--- config.mk ---
export PLATFORM = asap7
export DESIGN_NAME = regfile_dumper
export DESIGN_NICKNAME = d
export VERILOG_FILES = /design/src/rtl/regfile_dumper.sv
export SDC_FILE = /design/constraint.sdc
export NUM_CORES = 1
export LEC_CHECK = 0
export ABC_CLOCK_PERIOD_IN_PS = 290
export BUFFER_PORTS_ARGS = -buffer_cell BUFx4_ASAP7_75t_R
export CAP_MARGIN = 20
export CORE_UTILIZATION = 51
export CORNER = TC
export CTS_CLUSTER_DIAMETER = 25
export CTS_CLUSTER_SIZE = 25
export DETAILED_ROUTE_END_ITERATION = 16
export GPL_TIMING_DRIVEN = 0
export PLACE_DENSITY = 0.8
export REMOVE_ABC_BUFFERS = 1
export SLEW_MARGIN = 20
export SYNTH_ARGS = -nofsm -noshare
export SYNTH_HDL_FRONTEND = slang
export SYNTH_SLANG_ARGS = --single-unit
--- constraint.sdc ---
# times in ps, capacitances in fF
create_clock -name clk -period 290 [get_ports clk]
set_input_delay 87 -clock clk [delete_from_list [all_inputs] [get_ports clk]]
set_output_delay 87 -clock clk [all_outputs]
set_load 5 [all_outputs]
--- src/rtl/regfile_dumper.sv ---
// regfile_dumper: debug read-out engine for the register file.
// On a start pulse it walks read port A through r0..r(NUM_REGS-1), captures each value
// and streams it out over a valid/ready handshake with index and last-flag sideband.
// hold (== busy) asks the core to stall so no register writes occur during the dump.
//
// Ports:
//   clk        in   system clock, rising edge
//   rst        in   synchronous active-high reset
//   start      in   dump request, sampled only in IDLE
//   selRa      out  regfile read port A select (owned by this block while busy)
//   ra         in   regfile read port A data (combinational read of selRa)
//   dumpValid  out  dumpData/dumpIdx/dumpLast valid
//   dumpReady  in   consumer ready; beat accepted when dumpValid && dumpReady at edge
//   dumpData   out  captured register value
//   dumpIdx    out  register number of dumpData
//   dumpLast   out  high with the final register's beat
//   busy       out  high whenever not IDLE
//   hold       out  core stall request, equal to busy
//   done       out  one-cycle pulse at end of dump
module regfile_dumper #(
    parameter int unsigned DATA_WIDTH = 16,
    parameter int unsigned SEL_WIDTH  = 4,
    parameter int unsigned NUM_REGS   = 16
) (
    input  logic                  clk,
    input  logic                  rst,
    input  logic                  start,
    output logic [SEL_WIDTH-1:0]  selRa,
    input  logic [DATA_WIDTH-1:0] ra,
    output logic                  dumpValid,
    input  logic                  dumpReady,
    output logic [DATA_WIDTH-1:0] dumpData,
    output logic [SEL_WIDTH-1:0]  dumpIdx,
    output logic                  dumpLast,
    output logic                  busy,
    output logic                  hold,
    output logic                  done
);

    localparam logic [SEL_WIDTH-1:0] LAST_IDX = SEL_WIDTH'(NUM_REGS - 1);

    typedef enum logic [1:0] {
        S_IDLE,
        S_SETUP,
        S_SEND,
        S_DONE
    } state_e;

    state_e                  state_q, state_d;
    logic [SEL_WIDTH-1:0]    idx_q, idx_d;
    logic [DATA_WIDTH-1:0]   data_q, data_d;
    logic [SEL_WIDTH-1:0]    didx_q, didx_d;
    logic                    last_q, last_d;
    logic                    valid_q, valid_d;

    // State register
    always_ff @(posedge clk) begin
        if (rst) begin
            state_q <= S_IDLE;
            idx_q   <= '0;
            data_q  <= '0;
            didx_q  <= '0;
            last_q  <= 1'b0;
            valid_q <= 1'b0;
        end else begin
            state_q <= state_d;
            idx_q   <= idx_d;
            data_q  <= data_d;
            didx_q  <= didx_d;
            last_q  <= last_d;
            valid_q <= valid_d;
        end
    end

    // Next-state logic
    always_comb begin
        state_d = state_q;
        idx_d   = idx_q;
        data_d  = data_q;
        didx_d  = didx_q;
        last_d  = last_q;
        valid_d = valid_q;
        unique case (state_q)
            S_IDLE: begin
                if (start) begin
                    state_d = S_SETUP;
                    idx_d   = '0;
                end
            end
            S_SETUP: begin
                // selRa has been stable all cycle, so ra is settled at this edge
                data_d  = ra;
                didx_d  = idx_q;
                last_d  = (idx_q == LAST_IDX);
                valid_d = 1'b1;
                state_d = S_SEND;
            end
            S_SEND: begin
                if (valid_q && dumpReady) begin
                    valid_d = 1'b0;
                    // The index stops at the last register so it never wraps
                    if (idx_q == LAST_IDX) begin
                        state_d = S_DONE;
                    end else begin
                        idx_d   = idx_q + SEL_WIDTH'(1);
                        state_d = S_SETUP;
                    end
                end
            end
            S_DONE: begin
                state_d = S_IDLE;
            end
            default: begin
                state_d = S_IDLE;
            end
        endcase
    end

    // Output logic
    always_comb begin
        selRa     = '0;
        if (state_q == S_SETUP || state_q == S_SEND) begin
            selRa = idx_q;
        end
        busy      = (state_q != S_IDLE);
        hold      = (state_q != S_IDLE);
        done      = (state_q == S_DONE);
        dumpValid = valid_q;
        dumpData  = data_q;
        dumpIdx   = didx_q;
        dumpLast  = last_q;
    end

endmodule

==> run summary, run 1 <==
Fin util = 0.743
Layout Cells excl Fill = 249
Drt drc = 0
RSZ-0062 raised after global routing = true
Worst Hold Path Cells = 2
FF+latch count, synth = 28
Grt total ovfl = 0
Cts-stage hold buffer count = 0
Avg Inst Size Synth = 0.128 um2
First-pass GRT wire length = 729 um
Crit path top cell by count = BUFx6f
M4 WL = 52 um
Synth warn = 1
Post-synth top area cell = DFFHQNx1
Synth area leaders = DFFHQNx1 42%, OA211x2 13%, OR3x1 9.5%
DR pass1 iterations = 4
Tmin final = 320 ps
Final setup viols = 7
Routed vias = 1,617
CTS tree = built
Cell Rows = 22
Type of the worst setup path = reg -> out
Rel. slew slack = 0.594
DR iter-0 viols = 34
Nets = 226
H-Tree Depth = 1
Synth cell types = 22
Clock sink count = 28
Die height = 8.17 um
Core Region = 36.2 um2
Starting Density = 0.535
Proportion of layout cells with a drive suffix above 1 = 0.517
Max Fanout on Critical Path = 4
Buf/Inv on CP = 2
Synthesized area = 19.4 um2
F_max = 3120 MHz
Min-Delay Path Class = in -> reg
Worst reg2reg path depth = 6
Clk Latency, worst-skew pair = 53 ps
Tcrit/Tclk final = 1.10
IO Pins = 49
Port Buffer Count = 48
Number of global-route vias before repair = 1,519
Syn Inst Count = 152
Clock buffer depth = 2
Max incr delay on CP = 79 ps
Failing checks = setup timing
Seq/Total Area, Yosys = 0.421
Mean number of vias per cell = 6.49
# diodes = 0
Clock-pin slew of the registers on the worst-case setup and hold paths = 50 ps
Main synth FF type = DFFHQNx1
Critical Path End Type = output pin
CP startpoint kind = register
Commonest cells in the netlist = 28 x DFFHQNx1, 28 x INVx1, 21 x OA211x2, 21 x OR3x1, 11 x BUFx2
M3 routed wirelength = 219 um
DP Worst Slack = -99.7 ps
Pleak = 27.8 nW
Routed WL = 445 um
P per Cell Area = 9590 mW/mm2
Sequence of cells on the critical path = BUFx6f -> NAND2x2 -> AND2x4 -> NOR2x1 -> BUFx6f
Largest net degree at the start of global routing = 24
Die X = 8.17 um
Clk_skew = 5.43 ps
Crit path depth = 5
Top cell family by delay on the critical path = flip-flops
Hold Worst Slack = 47.0 ps
Critical Path RT = 203 ps
Antenna Nets Post-Route = 0
GPL Wtd Cong = 0.528
HPWL Detailed = 284 um
Clk root buf = BUFx2
GRT Total Usage = 0.0842
Hold Vio Cnt, Final = 0
VDD IR max = 3.49 mV
Synthesis-to-finish area growth = 38.8%
Wire length per cell = 1.79 um
Outcome = finished with violations
Worst slew pin tran = 130 ps
Placed cell count = 231
Slowest-stage cell, CP = DFFHQNx2
Max-Cap Viols = 0
Fraction of registers with async set/reset = 0
WL M2 = 156 um
Full die area = 66.7 um2
Slew Limit Fails = 0
Num CTS Buffers = 3
Final WS setup = -30.1 ps
Yosys top cell area share = 0.421
Arr. time, crit path = 233 ps
[power breakdown]
group	leakage (nW)	internal (mW)	switching [mW]
sequential	6.35	0.125	0.00332
clock	0.281	0.0124	0.0357
combinational	21.1	0.0403	0.0420
total	27.8	0.177	0.0811
[registers in the layout (all words and copies together) (netlist names)]
| name | count |
|---|---|
| dumpData | 16 |
| dumpIdx | 4 |
| dumpLast | 1 |
| dumpValid | 1 |
| idx_q | 4 |
| state_q | 2 |
[layout make-up]
type,count,area (um2)
fill,176,9.30
multi-input combinational,81,9.08
sequential,28,8.19
timing repair buffer,61,6.63
inverter,30,1.40
tap,44,1.28
clock buffer,3,0.219
clock inverter,1,0.0729
timing repair inverter,1,0.0583
[timing repair]
item,in CTS,in global routing
gates resized for setup,27,1
setup buffers,12,1
pin swaps,3,1
gates cloned,1,0
setup endpoints to repair,30,8
[worst paths after layout]
path,slack (ps),from,endpoint
max,-30,state_q[0],selRa[0]
min,47,rst,idx_q[2]
max reg2reg,51,state_q[1],idx_q[0]
min reg2reg,69,idx_q[3],idx_q[3]
[layer usage]
metal	track usage	share of wire	up-vias
M1	-	-	618
M2	0.173	0.35	855
M3	0.175	0.49	122
M4	0.0334	0.12	22
M5	0.0292	0.038	0
M6	0	0	0
M7	0	0	-
[cells by family after synthesis]
group / synth area share
DFF: 0.421
and+or+nand+nor: 0.224
AOI/OAI and AO/OA: 0.229
buffers and inverters: 0.126
[layout by cell type (no fill, tap or decap), types with 2 or more instances in the layout]
master	Yosys	layout
AOI211x1	2	2
INVx3	1	2
OA31x2	3	3
DFFHQNx1	28	26
NOR3x1	2	2
OA211x2	21	21
OA21x2	4	4
DFFHQNx2	0	2
OR4x1	4	4
BUFx6f	2	11
AND3x1	3	3
NOR2x1	7	6
NAND2x2	0	3
AND2x2	3	2
BUFx4	0	41
BUFx3	0	7
BUFx4f	0	2
INVx1	28	28
OR3x1	21	21
NAND2x1	6	3
BUFx2	11	3
[per-stage QoR]
step / setup TNS [ps] / area (um2) / total power, mW
global placement: -771 / 24.5 / 0.203
global route: -209 / 26.9 / 0.265
CTS: -151 / 26.8 / 0.257
finish: -149 / 26.9 / 0.258
floorplan: -208 / 18.3 / 0.178
detailed placement: -885 / 24.5 / 0.204
Power figures use the tool's default switching activity.
==> inputs of run 2 (changes only) <==
--- a/config.mk
+++ b/config.mk
@@ -5,16 +5,16 @@
 export SDC_FILE = /design/constraint.sdc
 export NUM_CORES = 1
 export LEC_CHECK = 0
-export ABC_CLOCK_PERIOD_IN_PS = 290
+export ABC_CLOCK_PERIOD_IN_PS = 291
 export BUFFER_PORTS_ARGS = -buffer_cell BUFx4_ASAP7_75t_R
 export CAP_MARGIN = 20
-export CORE_UTILIZATION = 51
+export CORE_UTILIZATION = 46
 export CORNER = TC
 export CTS_CLUSTER_DIAMETER = 25
 export CTS_CLUSTER_SIZE = 25
 export DETAILED_ROUTE_END_ITERATION = 16
 export GPL_TIMING_DRIVEN = 0
-export PLACE_DENSITY = 0.8
+export PLACE_DENSITY = 0.77
 export REMOVE_ABC_BUFFERS = 1
 export SLEW_MARGIN = 20
 export SYNTH_ARGS = -nofsm -noshare
==> constraint.sdc (replaced) <==
# times in ps, capacitances in fF
create_clock -name clk -period 291 [get_ports clk]
set_input_delay 87.3 -clock clk [delete_from_list [all_inputs] [get_ports clk]]
set_output_delay 87.3 -clock clk [all_outputs]
set_load 5 [all_outputs]
==> run 2 against run 1 <==
Against the previous run: the run still ends with setup timing unresolved; die area rose by 8.2%; power fell by 1.8%; utilization fell by 6.9 points; clock-buffer cell count did not move; critical path depth did not move; combinational power fell by 3.5%; sequential power barely moved; hold slack improved by 2.5 ps; routed wire length fell by 8.8%; via count fell by 5.3%; largest cell class unchanged; largest power group unchanged; highest routed layer unchanged.
==> run summary, run 2 (synthesis results as in run 1) <==
Routed vias = 1,532 (was 1,617)
DR pass1 iterations = 3 (was 4)
P per Cell Area = 9430 mW/mm2 (was 9590 mW/mm2)
Outcome = finished with violations (unchanged)
Clock power share = 0.181 (was 0.186)
Mean number of vias per cell = 6.10 (was 6.49)
Nets = 226 (unchanged)
Internal Pwr Total = 175 uW (was 177 uW)
Largest net degree at the start of global routing = 24 (unchanged)
RSZ-0062 raised after global routing = true (unchanged)
Most common cell after layout, fill and taps aside = BUFx4 (unchanged)
VDD IR max = 3.73 mV (was 3.49 mV)
Die X = 8.50 um (was 8.17 um)
Hold Vio Cnt, Final = 0 (unchanged)
Placed cell count = 233 (was 231)
Final WS setup = -30.3 ps (was -30.1 ps)
Starting Density = 0.486 (was 0.535)
Reg area = 8.21 um2 (was 8.19 um2)
F_max = 3110 MHz
Layout Cells excl Fill = 251 (was 249)
Die height = 8.50 um (was 8.17 um)
Critical Path RT = 204 ps (was 203 ps)
Net Switching = 78.5 uW (was 81.1 uW)
Fillers = 216 (was 176)
First-pass GRT wire length = 657 um (was 729 um)
Pwr Total = 254 uW (was 258 uW)
Port Buffer Count = 48 (unchanged)
Wire length per cell = 1.62 um (was 1.79 um)
Tcrit/Tclk final = 1.10
Clk root buf = BUFx2 (unchanged)
Post-placement cell area = 24.6 um2 (was 24.5 um2)
GPL Wtd Cong = 0.524 (was 0.528)
Rel. slew slack = 0.609 (was 0.594)
Cell Rows = 23 (was 22)
Comb pwr share = 0.313 (was 0.319)
Routed WL = 406 um (was 445 um)
Worst slew pin tran = 125 ps (was 130 ps)
Failing checks = setup timing (unchanged)
Max Fanout on Critical Path = 4 (unchanged)
Num CTS Buffers = 3 (unchanged)
Clock buffer depth = 2 (unchanged)
Clk Latency, worst-skew pair = 52 ps (was 53 ps)
Max-Cap Viols = 0 (unchanged)
Type of the worst setup path = reg -> out (unchanged)
Final setup viols = 7 (unchanged)
Post-route cell area = 26.9 um2 (about the same)
CP startpoint kind = register (unchanged)
Clock-pin slew of the registers on the worst-case setup and hold paths = 47 ps (was 50 ps)
Core Region = 39.9 um2 (was 36.2 um2)
Critical Path End Type = output pin (unchanged)
Min-Delay Path Class = in -> reg (unchanged)
Tmin final = 321 ps
Number of global-route vias before repair = 1,480 (was 1,519)
H-Tree Depth = 1 (unchanged)
Grt total ovfl = 0 (unchanged)
IO Pins = 49 (unchanged)
Antenna Nets Post-Route = 0 (unchanged)
Grt M2 use = 0.152 (was 0.173)
Total negative slack = -178 ps (was -149 ps)
Clk_skew = 5.12 ps (was 5.43 ps)
Drt drc = 0 (unchanged)
Multi-input gate area = 9.14 um2 (was 9.08 um2)
Layer with the highest usage = M2 (was M3)
DR iter-0 viols = 34 (unchanged)
Most frequent cells in the layout = 41 x BUFx4, 28 x INVx1, 25 x DFFHQNx1 (was 41 x BUFx4, 28 x INVx1, 26 x DFFHQNx1)
Synthesis-to-finish area growth = 38.7% (was 38.8%)
Max reg flops = 16 (unchanged)
GRT Total Usage = 0.0720 (was 0.0842)
HPWL Detailed = 275 um (was 284 um)
# diodes = 0 (unchanged)
Full die area = 72.2 um2 (was 66.7 um2)
Cts-stage hold buffer count = 0 (unchanged)
Slew Limit Fails = 0 (unchanged)
Arr. time, crit path = 234 ps (was 233 ps)
Proportion of layout cells with a drive suffix above 1 = 0.527 (was 0.517)
CTS tree = built (unchanged)
Clock sink count = 28 (unchanged)
Reg power frac = 0.505 (was 0.495)
M3 Track Usage GR = 0.143 (was 0.175)
Pleak = 27.5 nW (was 27.8 nW)
Sw frac = 0.309 (was 0.314)
GR M4 Demand/Resource = 0.0316 (was 0.0334)
==> run 2: timing repair <==
item / CTS / global route
resized for setup: 21 / 8
endpoints found under the setup margin: 29 / 8
endpoints found under the hold margin: 0 / 0
gates cloned: 1 / 0
setup buffers: 10 / 4
==> run 2: cell type report <==
class                      instances  area share
multi-input combinational         81       0.340
sequential                        28       0.305
timing repair buffer              61       0.240
inverter                          30      0.0525
tap                               46      0.0498
clock buffer                       3     0.00813
clock inverter                     1     0.00271
timing repair inverter             1     0.00217
==> run 2: worst max-delay path, stage by stage, from the launching register on <==
cell and delay, ps:
DFFHQNx2 82, BUFx6f 27, NAND2x2 11, AND2x4 25, NOR2x1 13, BUFx6f 24
==> run 2: routing by layer <==
metal,wire length (um),share of wire
M7,0,0
M6,0,0
M5,20,0.049
M4,53,0.13
M3,180,0.44
M2,151,0.37
==> run 2: power by group through the flow <==
stage	logic [mW]	clock network, mW	registers (mW)
4_1_cts	0.0774	0.0468	0.128
2_1_floorplan	0.0423	0	0.135
6_report	0.0795	0.0460	0.128
5_1_grt	0.0826	0.0502	0.129
3_3_place_gp	0.0663	0	0.136
3_5_place_dp	0.0669	0	0.136
==> run 2: worst paths after layout <==
check             start  endpoint  slack, ps  cells past startpoint
max reg2reg  state_q[1]  idx_q[0]         41                      6
min                 rst  dumpLast         50                      2
max          state_q[1]  selRa[2]        -30                      5
min reg2reg    dumpLast  dumpLast         68                      2
==> run 2: stage by stage <==
stage / util / setup slack [ps] / hold WS [ps]
after floorplan: - / -49.9 / 64.4
after global placement: 0.615 / -94.3 / 69.3
after detailed placement: 0.615 / -96.9 / 68.3
after CTS: 0.663 / -31.4 / 49.5
after global routing: 0.674 / -37.1 / 46.6
final: 0.674 / -30.3 / 49.6
==> inputs of run 3 (changes only) <==
--- a/config.mk
+++ b/config.mk
@@ -14,7 +14,7 @@
 export CTS_CLUSTER_SIZE = 25
 export DETAILED_ROUTE_END_ITERATION = 16
 export GPL_TIMING_DRIVEN = 0
-export PLACE_DENSITY = 0.77
+export PLACE_DENSITY = 0.82
 export REMOVE_ABC_BUFFERS = 1
 export SLEW_MARGIN = 20
 export SYNTH_ARGS = -nofsm -noshare
==> run 3 against run 2 <==
Against the previous run: via count rose by 0.39%; critical path type unchanged; the run still ends with setup timing unresolved; routed wire length rose by 7.6%; global-route usage rose by 0.45 points; clock power fell by 9.8%; worst setup slack improved by 2.4 ps; first-iteration DRC count fell by 15%; power fell by 0.93%; non-clock buffer count did not move; largest power group unchanged.
==> run summary, run 3 (synthesis results as in run 1) <==
Clk_skew = 5.29 ps (was 5.12 ps)
Starting Density = 0.486 (unchanged)
Rel. slew slack = 0.600 (was 0.609)
Max incr delay on CP = 76 ps (was 82 ps)
Port Buffer Count = 48 (unchanged)
P per Cell Area = 9300 mW/mm2 (was 9430 mW/mm2)
DP Worst Slack = -99.1 ps (was -96.9 ps)
Clock power share = 0.165 (was 0.181)
DR iter-0 viols = 29 (was 34)
Largest net degree at the start of global routing = 24 (unchanged)
Routed vias = 1,538 (was 1,532)
Grt total ovfl = 0 (unchanged)
VDD IR max = 3.68 mV (was 3.73 mV)
Internal Pwr Total = 175 uW (about the same)
Most common cell after layout, fill and taps aside = BUFx4 (unchanged)
Pwr Total = 251 uW (was 254 uW)
Comb pwr share = 0.325 (was 0.313)
Fillers = 208 (was 216)
GPL Wtd Cong = 0.524 (about the same)
IO Pins = 49 (unchanged)
Number of global-route vias before repair = 1,532 (was 1,480)
Die X = 8.50 um (unchanged)
GRT Total Usage = 0.0765 (was 0.0720)
Max Fanout on Critical Path = 4 (unchanged)
F_max = 3140 MHz (was 3110 MHz)
Hold Vio Cnt, Final = 0 (unchanged)
Max reg flops = 16 (unchanged)
RSZ-0062 raised after global routing = true (unchanged)
Drt drc = 0 (unchanged)
Synthesis-to-finish area growth = 39.2% (was 38.7%)
First-pass GRT wire length = 688 um (was 657 um)
Outcome = finished with violations (unchanged)
Crit path top cell by count = BUFx6f (unchanged)
Total negative slack = -168 ps (was -178 ps)
Final setup viols = 7 (unchanged)
Worst slew pin tran = 128 ps (was 125 ps)
Type of the worst setup path = reg -> out (unchanged)
Sequence of cells on the critical path = BUFx6f -> INVx5 -> NAND2x2 -> AND2x4 -> NOR2x1 -> BUFx6f (was BUFx6f -> NAND2x2 -> AND2x4 -> NOR2x1 -> BUFx6f)
Final WS setup = -27.9 ps (was -30.3 ps)
Slowest-stage cell, CP = DFFHQNx2 (unchanged)
Full die area = 72.2 um2 (unchanged)
Clock buffer depth = 2 (unchanged)
Most frequent cells in the layout = 41 x BUFx4, 28 x INVx1, 26 x DFFHQNx1 (was 41 x BUFx4, 28 x INVx1, 25 x DFFHQNx1)
Num CTS Buffers = 3 (unchanged)
Clock sink count = 28 (unchanged)
Cts-stage hold buffer count = 0 (unchanged)
Reg power frac = 0.510 (was 0.505)
HPWL Detailed = 292 um (was 275 um)
Routed WL = 437 um (was 406 um)
Cell Rows = 23 (unchanged)
Core Region = 39.9 um2 (unchanged)
# diodes = 0 (unchanged)
H-Tree Depth = 1 (unchanged)
Failing checks = setup timing (unchanged)
Critical Path End Type = output pin (unchanged)
Antenna Nets Post-Route = 0 (unchanged)
Clock-pin slew of the registers on the worst-case setup and hold paths = 43 ps (was 47 ps)
Min-Delay Path Class = in -> reg (unchanged)
Net Switching = 76.2 uW (was 78.5 uW)
DR pass1 iterations = 4 (was 3)
Clk root buf = BUFx2 (unchanged)
Hold Worst Slack = 51.5 ps (was 49.6 ps)
Critical Path RT = 204 ps (about the same)
CP startpoint kind = register (unchanged)
Mean number of vias per cell = 6.15 (was 6.10)
Proportion of layout cells with a drive suffix above 1 = 0.520 (was 0.527)
Max-Cap Viols = 0 (unchanged)
Nets = 226 (unchanged)
Slew Limit Fails = 0 (unchanged)
Wire length per cell = 1.75 um (was 1.62 um)
Tcrit/Tclk final = 1.10 (about the same)
Pleak = 27.9 nW (was 27.5 nW)
Die height = 8.50 um (unchanged)
Tmin final = 319 ps (was 321 ps)
Arr. time, crit path = 232 ps (was 234 ps)
CTS tree = built (unchanged)
Clk Latency, worst-skew pair = 50 ps (was 52 ps)
Sw frac = 0.303 (was 0.309)
Fin util = 0.677 (was 0.674)
==> run 3: changes by cell type in the layout (fill, tap and decap cells not counted), moves of 2 or more <==
| cell | previous run | this run |
|---|---|---|
| DFFHQNx2 | 3 | 1 |
| BUFx3 | 10 | 8 |
| BUFx6f | 8 | 12 |
| BUFx4f | 2 | 0 |
==> run 3: what timing repair did <==
item | 4_1_cts | 5_1_grt
pin swaps | 1 | 0
resized for setup | 32 | 1
cloned | 1 | 0
setup endpoints to repair | 30 | 7
setup buffers | 11 | 2
==> run 3: final cells by class <==
type | instances | area, um2 | share of cell area
clock buffers | 3 | 0.219 | 0.00809
inverters | 30 | 1.41 | 0.0523
multi-input cells | 81 | 9.14 | 0.338
flip-flops and latches | 28 | 8.21 | 0.304
well taps | 46 | 1.34 | 0.0496
repair buffers | 61 | 6.63 | 0.246
repair inverters | 1 | 0.0583 | 0.00216
==> run 3: worst paths after layout <==
path,from,endpoint,slack [ps],depth (start not counted)
hold / removal,rst,idx_q[3],51,2
hold reg to reg,dumpLast,dumpLast,68,2
setup reg to reg,state_q[0],dumpLast,30,7
setup / recovery,state_q[1],selRa[2],-28,6
==> run 3: worst max-delay path, delay by kind of cell, from the launching register on <==
family                 cells  cell delay, ps
and+or+nand+nor            3              48
buffers and inverters      3              55
DFF                        1              76
==> run 3: power groups by stage <==
stage | combinational, mW | clock (mW) | sequential (mW)
floorplan | 0.0423 | 0 | 0.135
global placement | 0.0663 | 0 | 0.136
detailed placement | 0.0672 | 0 | 0.136
CTS | 0.0805 | 0.0422 | 0.128
global route | 0.0841 | 0.0450 | 0.129
finish | 0.0816 | 0.0415 | 0.128
==> run 3: routing by layer <==
metal	routed length, um	GRT usage	up-vias	part of all wire
M1	-	-	617	-
M7	0	0	-	0
M6	0	0	0	0
M3	212	0.161	109	0.49
M4	58	0.0339	19	0.13
M2	152	0.157	793	0.35
M5	13	0.0194	0	0.030
==> run 3: per-stage QoR <==
stage | std cells | cell area (um2)
detailed placement | 233 | 24.6
global placement | 233 | 24.6
floorplan | 139 | 18.3
global route | 250 | 27.0
finish | 250 | 27.0
CTS | 248 | 26.8
